### config.mk
export PLATFORM = ihp-sg13g2
export DESIGN_NAME = fpu_align_ctrl_flat
export DESIGN_NICKNAME = d
export VERILOG_FILES = /design/src/rtl/fpu_align_ctrl_pkg.sv /design/src/rtl/fpu_align_ctrl_if.sv /design/src/rtl/fpu_align_ctrl_exp_compare.sv /design/src/rtl/fpu_align_ctrl.sv /design/src/flat_wrapper.sv
export SDC_FILE = /design/constraint.sdc
export NUM_CORES = 1
export LEC_CHECK = 0
export ABC_AREA = 0
export BUFFER_PORTS_ARGS = -buffer_cell sg13g2_buf_1
export CAP_MARGIN = 20
export CORE_ASPECT_RATIO = 2
export CORE_MARGIN = 20
export CORE_UTILIZATION = 30
export CTS_CLUSTER_DIAMETER = 80
export DETAILED_ROUTE_END_ITERATION = 6
export GPL_ROUTABILITY_DRIVEN = 0
export MAX_ROUTING_LAYER = Metal4
export PLACE_DENSITY_LB_ADDON = 0.15
export SLEW_MARGIN = 20
export SYNTH_ARGS = -nofsm -noshare
export SYNTH_HDL_FRONTEND = slang
export SYNTH_HIERARCHICAL = 1
export SYNTH_SLANG_ARGS = --single-unit
### constraint.sdc
create_clock -name clk -period 4.2 [get_ports clk]
set_input_delay 0.42 -clock clk [delete_from_list [all_inputs] [get_ports clk]]
set_output_delay 0.42 -clock clk [all_outputs]
set_load 0.1 [all_outputs]
### src/rtl/fpu_align_ctrl_pkg.sv
// Shared FPU alignment definitions: shifter mode codes and controller state encoding.
package fpu_align_ctrl_pkg;

    localparam logic [1:0] AGREATER = 2'b10;
    localparam logic [1:0] BGREATER = 2'b00;
    localparam logic [1:0] EQUAL    = 2'b11;

    localparam logic [1:0] IDLE   = 2'd0;
    localparam logic [1:0] CFG    = 2'd1;
    localparam logic [1:0] SETTLE = 2'd2;
    localparam logic [1:0] HOLD   = 2'd3;

endpackage

### src/rtl/fpu_align_ctrl_if.sv
// Operand/result bundle between the FPU front end and the alignment controller.
interface fpu_align_ctrl_if #(
    parameter int EXP_WIDTH      = 8,
    parameter int MANTISSA_WIDTH = 23
);
    logic                      in_valid;
    logic                      in_ready;
    logic                      sign_a;
    logic                      sign_b;
    logic [EXP_WIDTH-1:0]      exp_a;
    logic [EXP_WIDTH-1:0]      exp_b;
    logic [MANTISSA_WIDTH-1:0] man_a;
    logic [MANTISSA_WIDTH-1:0] man_b;
    logic                      op_sub;
    logic [MANTISSA_WIDTH-1:0] ma;
    logic [MANTISSA_WIDTH-1:0] mb;
    logic [1:0]                exp_magnitude;
    logic [4:0]                shift_spaces;
    logic                      out_valid;
    logic                      out_ready;
    logic [EXP_WIDTH-1:0]      exp_res;
    logic                      sign_res;
    logic                      eff_sub;

    modport master (
        output in_valid, sign_a, sign_b, exp_a, exp_b, man_a, man_b, op_sub, out_ready,
        input  in_ready, ma, mb, exp_magnitude, shift_spaces, out_valid, exp_res, sign_res, eff_sub
    );

    modport slave (
        input  in_valid, sign_a, sign_b, exp_a, exp_b, man_a, man_b, op_sub, out_ready,
        output in_ready, ma, mb, exp_magnitude, shift_spaces, out_valid, exp_res, sign_res, eff_sub
    );
endinterface

### src/rtl/fpu_align_ctrl_exp_compare.sv
// Unsigned exponent compare: shifter mode, saturated shift distance and larger exponent.
module exp_compare
    import fpu_align_ctrl_pkg::*;
#(
    parameter int EXP_WIDTH = 8,
    parameter int AW        = 27
) (
    input  logic [EXP_WIDTH-1:0] exp_a,
    input  logic [EXP_WIDTH-1:0] exp_b,
    output logic [1:0]           exp_magnitude,
    output logic [4:0]           shift_spaces,
    output logic [EXP_WIDTH-1:0] exp_max
);
    logic [EXP_WIDTH-1:0] diff;

    always_comb begin
        exp_magnitude = EQUAL;
        diff          = '0;
        exp_max       = exp_a;
        if (exp_a > exp_b) begin
            exp_magnitude = AGREATER;
            diff          = exp_a - exp_b;
        end else if (exp_b > exp_a) begin
            exp_magnitude = BGREATER;
            diff          = exp_b - exp_a;
            exp_max       = exp_b;
        end
        // Anything at or beyond the aligned width shifts the operand out entirely.
        if (diff >= EXP_WIDTH'(AW))
            shift_spaces = 5'(AW);
        else
            shift_spaces = 5'(diff);
    end
endmodule

### src/rtl/fpu_align_ctrl.sv
// Alignment controller: captures an operand pair and holds shifter config stable until the adder accepts.
module fpu_align_ctrl
    import fpu_align_ctrl_pkg::*;
#(
    parameter int EXP_WIDTH      = 8,
    parameter int MANTISSA_WIDTH = 23
) (
    input  logic             clk,
    input  logic             arst,
    fpu_align_ctrl_if.slave  bus
);
    localparam int AW = MANTISSA_WIDTH + 4;

    logic [1:0]                state;
    logic [1:0]                cmp_mag;
    logic [4:0]                cmp_shift;
    logic [EXP_WIDTH-1:0]      cmp_max;
    logic                      handshake;

    logic [MANTISSA_WIDTH-1:0] ma_q;
    logic [MANTISSA_WIDTH-1:0] mb_q;
    logic [1:0]                mag_q;
    logic [4:0]                shift_q;
    logic [EXP_WIDTH-1:0]      exp_res_q;
    logic                      sign_res_q;
    logic                      eff_sub_q;

    exp_compare #(
        .EXP_WIDTH (EXP_WIDTH),
        .AW        (AW)
    ) u_exp_compare (
        .exp_a         (bus.exp_a),
        .exp_b         (bus.exp_b),
        .exp_magnitude (cmp_mag),
        .shift_spaces  (cmp_shift),
        .exp_max       (cmp_max)
    );

    assign handshake = bus.in_valid && (state == IDLE);

    always_ff @(posedge clk or posedge arst) begin
        if (arst) begin
            state      <= IDLE;
            ma_q       <= '0;
            mb_q       <= '0;
            mag_q      <= '0;
            shift_q    <= '0;
            exp_res_q  <= '0;
            sign_res_q <= 1'b0;
            eff_sub_q  <= 1'b0;
        end else begin
            case (state)
                IDLE: begin
                    if (handshake) begin
                        ma_q       <= bus.man_a;
                        mb_q       <= bus.man_b;
                        mag_q      <= cmp_mag;
                        shift_q    <= cmp_shift;
                        exp_res_q  <= cmp_max;
                        eff_sub_q  <= bus.sign_a ^ bus.sign_b ^ bus.op_sub;
                        sign_res_q <= (cmp_mag == BGREATER) ? (bus.sign_b ^ bus.op_sub) : bus.sign_a;
                        state      <= CFG;
                    end
                end
                CFG:     state <= SETTLE;
                SETTLE:  state <= HOLD;
                HOLD:    if (bus.out_ready) state <= IDLE;
                default: state <= IDLE;
            endcase
        end
    end

    assign bus.in_ready      = (state == IDLE);
    assign bus.out_valid     = (state == HOLD);
    assign bus.ma            = ma_q;
    assign bus.mb            = mb_q;
    assign bus.exp_magnitude = mag_q;
    assign bus.shift_spaces  = shift_q;
    assign bus.exp_res       = exp_res_q;
    assign bus.sign_res      = sign_res_q;
    assign bus.eff_sub       = eff_sub_q;
endmodule

### src/flat_wrapper.sv
// flat-port wrapper written by rule: the top's interface ports become plain ports
module fpu_align_ctrl_flat import fpu_align_ctrl_pkg::*;
#(
    parameter int EXP_WIDTH      = 8,
    parameter int MANTISSA_WIDTH = 23
)
  (clk, arst, bus_in_valid, bus_sign_a, bus_sign_b, bus_exp_a, bus_exp_b, bus_man_a, bus_man_b, bus_op_sub, bus_out_ready, bus_in_ready, bus_ma, bus_mb, bus_exp_magnitude, bus_shift_spaces, bus_out_valid, bus_exp_res, bus_sign_res, bus_eff_sub);
  fpu_align_ctrl_if #(.EXP_WIDTH(EXP_WIDTH), .MANTISSA_WIDTH(MANTISSA_WIDTH)) bus_i ();
  input  logic clk;
  input  logic arst;
  input wire logic [$bits(bus_i.in_valid)-1:0] bus_in_valid;
  input wire logic [$bits(bus_i.sign_a)-1:0] bus_sign_a;
  input wire logic [$bits(bus_i.sign_b)-1:0] bus_sign_b;
  input wire logic [$bits(bus_i.exp_a)-1:0] bus_exp_a;
  input wire logic [$bits(bus_i.exp_b)-1:0] bus_exp_b;
  input wire logic [$bits(bus_i.man_a)-1:0] bus_man_a;
  input wire logic [$bits(bus_i.man_b)-1:0] bus_man_b;
  input wire logic [$bits(bus_i.op_sub)-1:0] bus_op_sub;
  input wire logic [$bits(bus_i.out_ready)-1:0] bus_out_ready;
  output wire logic [$bits(bus_i.in_ready)-1:0] bus_in_ready;
  output wire logic [$bits(bus_i.ma)-1:0] bus_ma;
  output wire logic [$bits(bus_i.mb)-1:0] bus_mb;
  output wire logic [$bits(bus_i.exp_magnitude)-1:0] bus_exp_magnitude;
  output wire logic [$bits(bus_i.shift_spaces)-1:0] bus_shift_spaces;
  output wire logic [$bits(bus_i.out_valid)-1:0] bus_out_valid;
  output wire logic [$bits(bus_i.exp_res)-1:0] bus_exp_res;
  output wire logic [$bits(bus_i.sign_res)-1:0] bus_sign_res;
  output wire logic [$bits(bus_i.eff_sub)-1:0] bus_eff_sub;
  assign bus_i.in_valid = bus_in_valid;
  assign bus_i.sign_a = bus_sign_a;
  assign bus_i.sign_b = bus_sign_b;
  assign bus_i.exp_a = bus_exp_a;
  assign bus_i.exp_b = bus_exp_b;
  assign bus_i.man_a = bus_man_a;
  assign bus_i.man_b = bus_man_b;
  assign bus_i.op_sub = bus_op_sub;
  assign bus_i.out_ready = bus_out_ready;
  assign bus_in_ready = bus_i.in_ready;
  assign bus_ma = bus_i.ma;
  assign bus_mb = bus_i.mb;
  assign bus_exp_magnitude = bus_i.exp_magnitude;
  assign bus_shift_spaces = bus_i.shift_spaces;
  assign bus_out_valid = bus_i.out_valid;
  assign bus_exp_res = bus_i.exp_res;
  assign bus_sign_res = bus_i.sign_res;
  assign bus_eff_sub = bus_i.eff_sub;
  fpu_align_ctrl #(.EXP_WIDTH(EXP_WIDTH), .MANTISSA_WIDTH(MANTISSA_WIDTH)) u_core (.clk(clk), .arst(arst), .bus(bus_i));
endmodule
==> impl_metrics.yaml, run 1 <==
grt:
  grt_usage: 0.0811
  grt_max_degree: 17
  grt_pass1_wl_mm: 22.2
  grt_overflow_total: 0
  grt_antenna_before_repair: 0
  grt_pass1_vias: 3060
synth:
  ys_top_cells_by_area: "dfrbpq_1 50%, mux2_1 20%, buf_16 5.0%, o21ai_1 3.0%, nand2_1 2.5%"
  synth_seq_cells: 65
  synth_cells: 301
  netlist.area_leader.share: 0.502
  synth_area_sq_um: 6340
  yosysWarnings: 5
  ys_seq_area_frac: 0.502
  syn_nets: 370
  synth_cell_types: 30
  synth_area_per_cell_sq_um: 21.1
  yosys.area.top_type: "dfrbpq_1"
sta:
  fmax_mhz: 482
  setup_tns_ps: 0
  finalCritPeriodShare: 0.494
  worst-slew-pin-transition_ps: 457
  setup_slack_ps: 2130
  drv_fanout: 1
  hold_viol: 0
  finalSetupViolations: 0
  period_needed_ps: 2070
  finClkSkew_ps: 19.3
  slew_headroom: 0.818
  rsz0062_at_grt: "no"
  drv_slew: 0
place:
  place.port_buffers: 133
  place_ws_ps: 1850
  placed_cells: 445
  dp.final_hpwl_mm: 12.1
die:
  start_util: 0.309
  die-area_sq_um: 35100
  die_y_um: 246
  core_sq_um: 20500
  taps: 0
  die_w_um: 143
  pin_count: 134
  fp-row-count: 53
drt:
  wirelength_mm: 14.6
  vias: 2765
  wl_per_cell_um: 30.6
  drt_iter0_markers: 113
  remaining_drc_errors: 0
  viasPerCell: 5.80
  final_antenna_net_count: 0
  drt_pass1_iterations: 4
critical_path:
  r2r-start: "u_core/state[1]$_DFFE_PP0P_"
  path_cells: "buf_1 > nor2b_1 > nand2_1 > and4_1 > nor4_2 > nor2_2 > buf_1 > a22oi_1 > a22oi_1 > o21ai_1 > nand3_1 > mux2_2"
  criticalPathCategory: "in2reg"
  crit_end: "u_core/bus.shift_spaces[1]$_DFFE_PP0P_"
  start_kind: "input port"
  r2r_end: "u_core/bus.mb[5]$_DFFE_PP0P_"
  worstPathRequired_ps: 4370
  cpMaxStageDelayCell: "nor4_2"
  critPathArrivalTime_ps: 2240
  cp_slowest_stage_delay_ps: 290
  cp-startpoint: "bus_exp_a[0]"
  r2r_slack_ps: 2820
  cp-end-kind: "register"
  reg2regPathDepth: 6
  path_max_fanout: 7
hold_path:
  hold_path.class: "in2reg"
  min_path_cells: 2
status:
  violations: "fanout limit"
  status: "finished with violations"
finish:
  nNetsFinal: 533
  utilization: 0.387
  num-fill-cells: 1288
  final_cells: 477
  drive_gt1_frac: 0.0566
  num_antenna_cells: 0
  syn2layout_area_growth_pct: 25.2
cts:
  cts_tree: "built"
  h-tree-depth: 4
  post-cts-setup-buffers: 0
  clk_path_buf_depth: 2
  cts_sinks: 65
  clkTransAtPathRegs_ps: 30
  clk_latency_ps: 300
  cts-root-buf: "buf_8"
  cts-resized-gates: 0
  cts_hold_buffers: 0
  cts-buffers-inserted: 17
pwr:
  leakagePower_nw: 835
  max-vdd-ir-drop_uv: 3430
  power_density_nw_per_um2: 467
  power_mw: 3.70
flow_run:
  cap_violations: 0
==> worst max-delay path, delay by kind of cell <==
family | cells | cell delay, ps
AOI/OAI and AO/OA | 3 | 360
buffers and inverters | 2 | 230
muxes | 1 | 140
and+or+nand+nor | 6 | 1090
==> cell usage in the layout (no fill, tap or decap), drive strengths merged <==
| cell type | n |
|---|---|
| a21o | 3 |
| a21oi | 9 |
| a221oi | 5 |
| a22oi | 4 |
| and2 | 4 |
| and4 | 2 |
| buf | 174 |
| dfrbpq | 65 |
| inv | 23 |
| mux2 | 72 |
| nand2 | 23 |
| nand2b | 9 |
| nand3 | 8 |
| nor2 | 17 |
| nor2b | 10 |
| nor3 | 5 |
| nor4 | 5 |
| o21ai | 21 |
| or2 | 2 |
| or4 | 2 |
| xnor2 | 8 |
| xor2 | 6 |
==> final cells by class <==
cell class              instances  area (sq um)  area share
clock buffers                  17           749      0.0945
repair buffers                157          1140       0.144
multi-input cells             215          2730       0.345
clock inverters                15          81.6      0.0103
flip-flops and latches         65          3180       0.401
inverters                       8          43.5     0.00549
==> cell families after synthesis <==
| logic type | count (synthesis) | share of synthesized area |
|---|---|---|
| and+or+nand+nor | 87 | 0.124 |
| muxes | 72 | 0.207 |
| DFF | 65 | 0.502 |
| AOI/OAI and AO/OA | 42 | 0.0681 |
| buffers and inverters | 21 | 0.0661 |
| xor gates and xnor gates | 14 | 0.0321 |
==> registers in the layout (all words and copies together), names as in the netlist <==
register / count
u_core/bus.eff_sub: 1
u_core/bus.exp_magnitude: 2
u_core/bus.exp_res: 8
u_core/bus.ma: 23
u_core/bus.mb: 23
u_core/bus.shift_spaces: 5
u_core/bus.sign_res: 1
u_core/state: 2
==> metal layers <==
layer	vias up	global-route usage	wire length, um	part of all wire
Metal5	-	-	0	0
Metal4	0	0	178	0.012
Metal3	24	0.0914	6630	0.45
Metal2	1288	0.149	7780	0.53
Metal1	1453	-	-	-
==> per-stage QoR <==
step / hold slack [ps] / area, sq um
after floorplan: 280 / 6340
after global placement: 298 / 7100
after detailed placement: 309 / 7100
after CTS: 263 / 7930
after global routing: 267 / 7930
final: 285 / 7930
==> synth_stat cells (all sizes together) <==
| library cell | count |
|---|---|
| nand2 | 23 |
| o21ai | 21 |
| nor4 | 5 |
| xor2 | 6 |
| and4 | 2 |
| xnor2 | 8 |
| buf | 13 |
| or4 | 2 |
| dfrbpq | 65 |
| a21o | 3 |
| a22oi | 4 |
| mux2 | 72 |
| a221oi | 5 |
| nor2b | 10 |
| and2 | 4 |
| nand2b | 9 |
| nor3 | 5 |
| nand3 | 8 |
| or2 | 2 |
| inv | 8 |
| a21oi | 9 |
| nor2 | 17 |
==> how the worst min path moves through the flow <==
stage,start,to
6_report,bus_out_ready,u_core/state[1]$_DFFE_PP0P_
5_1_grt,bus_man_b[4],u_core/bus.mb[4]$_DFFE_PP0P_
2_1_floorplan,u_core/state[0]$_DFFE_PP0P_,u_core/state[0]$_DFFE_PP0P_
3_5_place_dp,u_core/bus.mb[15]$_DFFE_PP0P_,u_core/bus.mb[15]$_DFFE_PP0P_
4_1_cts,bus_out_ready,u_core/state[1]$_DFFE_PP0P_
3_3_place_gp,u_core/state[0]$_DFFE_PP0P_,u_core/state[0]$_DFFE_PP0P_
==> report_power, final <==
part / total, mW / internal (mW) / switching, mW
logic: 1.55 / 0.315 / 1.24
registers: 1.33 / 1.24 / 0.0867
clock network: 0.818 / 0.580 / 0.237
Power figures use the tool's default switching activity.
==> run 2: changes to the inputs <==
- clock period: 4.2 -> 2.12 ns (I/O delays scaled with it)
==> impl_metrics.yaml, run 2 (synthesized netlist as in run 1, its figures left out) <==
finish:
  utilization: 0.390
  drive_gt1_frac: 0.0557
  num_antenna_cells: 0
  num-fill-cells: 1289
  final_common_cell: "buf_1"
  nNetsFinal: 541
  final_cell_mix: "165 x buf_1, 69 x mux2_1, 65 x dfrbpq_1"
  syn2layout_area_growth_pct: 26.1
  final_cells: 485
pwr:
  p_int_mw: 4.24
  seq_power_share: 0.359
  switching_share: 0.423
  max-vdd-ir-drop_uv: 17400
  pwr-share-comb: 0.420
  power.switching_mw: 3.10
  power_mw: 7.34
  power_density_nw_per_um2: 919
  power_frac_clock: 0.221
  leakagePower_nw: 832
critical_path:
  cp-end-kind: "register"
  reg2regPathDepth: 5
  r2r_end: "u_core/bus.mb[15]$_DFFE_PP0P_"
  worstPathRequired_ps: 2290
  path_max_fanout: 5
  cp-startpoint: "bus_exp_a[0]"
  critPathArrivalTime_ps: 1870
  start_kind: "input port"
  r2r_slack_ps: 930
  criticalPathCategory: "in2reg"
  r2r-start: "u_core/state[1]$_DFFE_PP0P_"
grt:
  grt_pass1_wl_mm: 21.6
  grt_usage: 0.0804
  grt_pass1_vias: 2953
  grt_overflow_total: 0
  grt_max_degree: 17
  grt_antenna_before_repair: 0
hold_path:
  hold_path.class: "in2reg"
  holdCritStartpoint: "bus_out_ready"
  min_path_cells: 2
  hold_path_end: "u_core/state[1]$_DFFE_PP0P_"
die:
  taps: 0
  core_sq_um: 20500
  fp-row-count: 53
  die_y_um: 246
  die_w_um: 143
  die-area_sq_um: 35100
  pin_count: 134
  start_util: 0.309
drt:
  final_antenna_net_count: 0
  wirelength_mm: 14.8
  wl_per_cell_um: 30.6
  viasPerCell: 5.67
  drt_iter0_markers: 88
  wl_metal4_um: 369
  metal3WireLength_mm: 6.85
  vias: 2750
  drt_pass1_iterations: 4
  drt-metal2-wl_mm: 7.63
  remaining_drc_errors: 0
sta:
  worst-slew-pin-transition_ps: 448
  setup_tns_ps: 0
  slew_headroom: 0.821
  finClkSkew_ps: 8.97
  drv_fanout: 1
  hold_viol: 0
  rsz0062_at_grt: "no"
  drv_slew: 0
  period_needed_ps: 1700
  fmax_mhz: 587
  finalSetupViolations: 0
  finalCritPeriodShare: 0.803
cts:
  cts_hold_buffers: 0
  clk_path_buf_depth: 2
  cts_sinks: 65
  cts_tree: "built"
  clkTransAtPathRegs_ps: 30
  clk_latency_ps: 300
  cts-buffers-inserted: 17
  cts-root-buf: "buf_8"
  h-tree-depth: 4
  cts-resized-gates: 0
  post-cts-setup-buffers: 0
place:
  placed_cells: 453
  dp.final_hpwl_mm: 12.3
  place.port_buffers: 133
status:
  status: "finished with violations"
  violations: "fanout limit"
flow_run:
  cap_violations: 0
-- run 2: cell types whose count changed in the layout (fill, tap and decap cells not counted), sizes merged --
cell,before,now
buf,174,182
-- run 2: cell type report --
type | count | area [sq um] | share of cell area
clock buffer | 17 | 749 | 0.0938
timing repair buffer | 165 | 1200 | 0.150
multi-input combinational | 215 | 2730 | 0.342
sequential | 65 | 3180 | 0.399
inverter | 8 | 43.5 | 0.00545
clock inverter | 15 | 81.6 | 0.0102
-- run 2: stage by stage --
| step | hold slack, ps | instance area [sq um] | setup WS, ps |
|---|---|---|---|
| finish | 70.3 | 7990 | 417 |
| global route | 43.0 | 7990 | 252 |
| CTS | 50.0 | 7990 | 444 |
| detailed placement | 305 | 7160 | 134 |
| global placement | 296 | 7160 | 152 |
| floorplan | 280 | 6340 | 425 |
-- run 2: routing by layer --
layer,vias up,global-route usage,part of all wire
Metal5,-,-,0
Metal4,0,0.00128,0.025
Metal3,49,0.0929,0.46
Metal2,1225,0.144,0.51
Metal1,1476,-,-
-- run 2: worst max-delay path by stage --
stage                                                        end  cells after the start  slack [ps]
after floorplan           u_core/bus.shift_spaces[0]$_DFFE_PP0P_                     12         430
after global placement    u_core/bus.shift_spaces[0]$_DFFE_PP0P_                     11         150
after detailed placement  u_core/bus.shift_spaces[0]$_DFFE_PP0P_                     11         130
after CTS                 u_core/bus.shift_spaces[0]$_DFFE_PP0P_                     10         440
after global routing      u_core/bus.shift_spaces[0]$_DFFE_PP0P_                     11         250
final                     u_core/bus.shift_spaces[0]$_DFFE_PP0P_                     10         420
-- run 2: critical path: stages --
cell and delay, ps:
buf_1 70, nor2b_1 120, o21ai_1 250, nand3_1 240, a221oi_1 190, a221oi_1 110, nor4_1 200, a21o_1 220
nand3_1 100, mux2_2 140
-- run 2: power groups by stage --
stage | Sequential (mW) | Clock, mW | Combinational [mW]
floorplan | 4.58 | 0 | 0.745
finish | 2.64 | 1.63 | 3.08
global route | 2.69 | 1.73 | 3.22
detailed placement | 2.65 | 0 | 3.12
CTS | 2.65 | 1.66 | 3.12
global placement | 2.65 | 0 | 3.12
==> run 3: changes to the inputs <==
- ABC_AREA: 0 -> 1
- clock period: 2.12 -> 1.4 ns (I/O delays scaled with it)
==> impl_metrics.yaml, run 3 <==
drt:
  metal3WireLength_mm: 6.32
  remaining_drc_errors: 0
  drt_pass1_iterations: 6
  vias: 2755
  drt_iter0_markers: 76
  drt-metal2-wl_mm: 7.38
  final_antenna_net_count: 0
  viasPerCell: 5.04
  wl_per_cell_um: 25.1
  wirelength_mm: 13.7
  wl_metal4_um: 28
die:
  die_y_um: 243
  pin_count: 134
  fp-row-count: 53
  core_sq_um: 20300
  die-area_sq_um: 34400
  start_util: 0.305
  taps: 0
  die_w_um: 142
place:
  place.port_buffers: 133
  placed_cells: 515
  dp.final_hpwl_mm: 11.4
  place_ws_ps: -218
  dpl-instance-area_sq_um: 7450
pwr:
  power_density_nw_per_um2: 1360
  power_mw: 11.3
  leakagePower_nw: 798
  max-vdd-ir-drop_uv: 8990
cts:
  h-tree-depth: 4
  clk_latency_ps: 290
  cts_tree: "built"
  cts-root-buf: "buf_8"
  cts_hold_buffers: 0
  cts_sinks: 65
  clkTransAtPathRegs_ps: 30
  clk_path_buf_depth: 2
  cts-buffers-inserted: 17
critical_path:
  start_kind: "input port"
  critPathArrivalTime_ps: 1430
  path_cells: "buf_1 > nand2b_1 > nand2_1 > nor2_2 > nand2_1 > nand2_2 > nand2_1 > nand2_2 > nand2_2 > nand2_2 > inv_2 > nand2_1 > nor2b_2 > nand2_1 > nand2_2 > nand3b_1 > mux2_2"
  crit_buf_inv: 2
  cp_top_family: "simple AND/OR/NAND/NOR gates"
  cpMaxStageDelayCell: "mux2_2"
  cp-end-kind: "register"
  worstPathRequired_ps: 1570
  path_max_fanout: 6
  cp_slowest_stage_delay_ps: 140
  criticalPathCategory: "in2reg"
sta:
  hold_ws_ps: 36.0
  setup_tns_ps: 0
  hold_viol: 0
  finClkSkew_ps: 2.83
  period_needed_ps: 1260
  slew_headroom: 0.822
  setup_slack_ps: 140
  drv_slew: 0
  rsz0062_at_grt: "no"
  worst-slew-pin-transition_ps: 446
  fmax_mhz: 794
  finalCritPeriodShare: 0.900
  drv_fanout: 1
  finalSetupViolations: 0
finish:
  stdcell_area_sq_um: 8290
  num_antenna_cells: 0
  drive_gt1_frac: 0.144
  final_common_cell: "buf_1"
  final_cells: 547
  syn2layout_area_growth_pct: 33.8
  final_cell_mix: "195 x buf_1, 65 x dfrbpq_1, 58 x mux2_1"
  utilization: 0.408
  nNetsFinal: 603
synth:
  synth_cell_types: 25
  yosys.area.top_type: "dfrbpq_1"
  synth_area_per_cell_sq_um: 19.7
  yosysWarnings: 5
  synth_area_sq_um: 6190
  ys_seq_area_frac: 0.514
  synth_seq_cells: 65
  netlist.area_leader.share: 0.514
  ys_top_cells_by_area: "dfrbpq_1 51%, mux2_1 17%, buf_16 5.1%, nand2_1 4.9%, nand2_2 2.8%"
  synth_ff_type: "dfrbpq_1"
  syn_nets: 383
  ys_top_cells_by_count: "65 x dfrbpq_1, 58 x mux2_1, 42 x nand2_1"
  yosysMostFrequentCell: "dfrbpq_1"
  synth_cells: 314
status:
  status: "finished with violations"
  violations: "fanout limit"
grt:
  grt_pass1_vias: 3114
  grt_antenna_before_repair: 0
  grt_pass1_wl_mm: 21.3
  grt_max_degree: 17
  grt_overflow_total: 0
  grt_usage: 0.0805
flow_run:
  cap_violations: 0
hold_path:
  hold_path.class: "in2reg"
==> run 3: cell count changes in the layout (fill, tap and decap cells not counted), moves of 5 or more <==
cell / before / now
o21ai_1: 21 / 16
buf_2: 0 / 8
xor2_1: 6 / 1
nor2b_1: 10 / 3
inv_2: 0 / 12
mux2_1: 69 / 58
nor2_2: 2 / 13
nand2_1: 22 / 42
nand2_2: 1 / 16
buf_1: 165 / 195
buf_4: 0 / 5
a221oi_1: 5 / 0
inv_1: 23 / 37
==> run 3: layer usage <==
metal,GRT usage,share of wire
Metal5,-,0
Metal4,0,0.0020
Metal3,0.0918,0.46
Metal2,0.146,0.54
==> run 3: final timing paths <==
kind,from,endpoint,slack [ps],depth (start not counted)
min in group asynchronous,arst,u_core/bus.exp_res[2]$_DFFE_PP0P_,140,2
max reg2reg,u_core/state[0]$_DFFE_PP0P_,u_core/bus.mb[21]$_DFFE_PP0P_,350,5
max,bus_exp_a[2],u_core/bus.shift_spaces[1]$_DFFE_PP0P_,140,17
min,bus_man_a[14],u_core/bus.ma[14]$_DFFE_PP0P_,40,2
max in group asynchronous,arst,u_core/bus.mb[15]$_DFFE_PP0P_,860,4
min reg2reg,u_core/bus.eff_sub$_DFFE_PP0P_,u_core/bus.eff_sub$_DFFE_PP0P_,290,2
==> run 3: cells by family (layout without fill, tap and decap cells) <==
kind of cell,count (synthesis),in the layout,share of synthesized area
XOR/XNOR,13,13,0.0305
buffers and inverters,43,276,0.0876
flip-flops,65,65,0.514
AND/OR/NAND/NOR,111,111,0.158
multiplexers,61,61,0.180
AO/OA/AOI/OAI,21,21,0.0308
==> run 3: cell type report <==
type / instances / area, sq um
sequential: 65 / 3180
clock buffer: 17 / 749
inverter: 35 / 218
timing repair buffer: 209 / 1580
multi-input combinational: 206 / 2470
clock inverter: 15 / 81.6
fill: 1298 / 12000
==> run 3: where the power goes <==
part	switching, mW	internal [mW]
Combinational	3.80	1.04
Clock	0.723	1.74
Sequential	0.263	3.74
Total	4.79	6.52
==> run 3: timing repair <==
| action | CTS | global route |
|---|---|---|
| resized for setup | 0 | 1 |
| endpoints found under the setup margin | 0 | 4 |
| setup buffers | 0 | 0 |
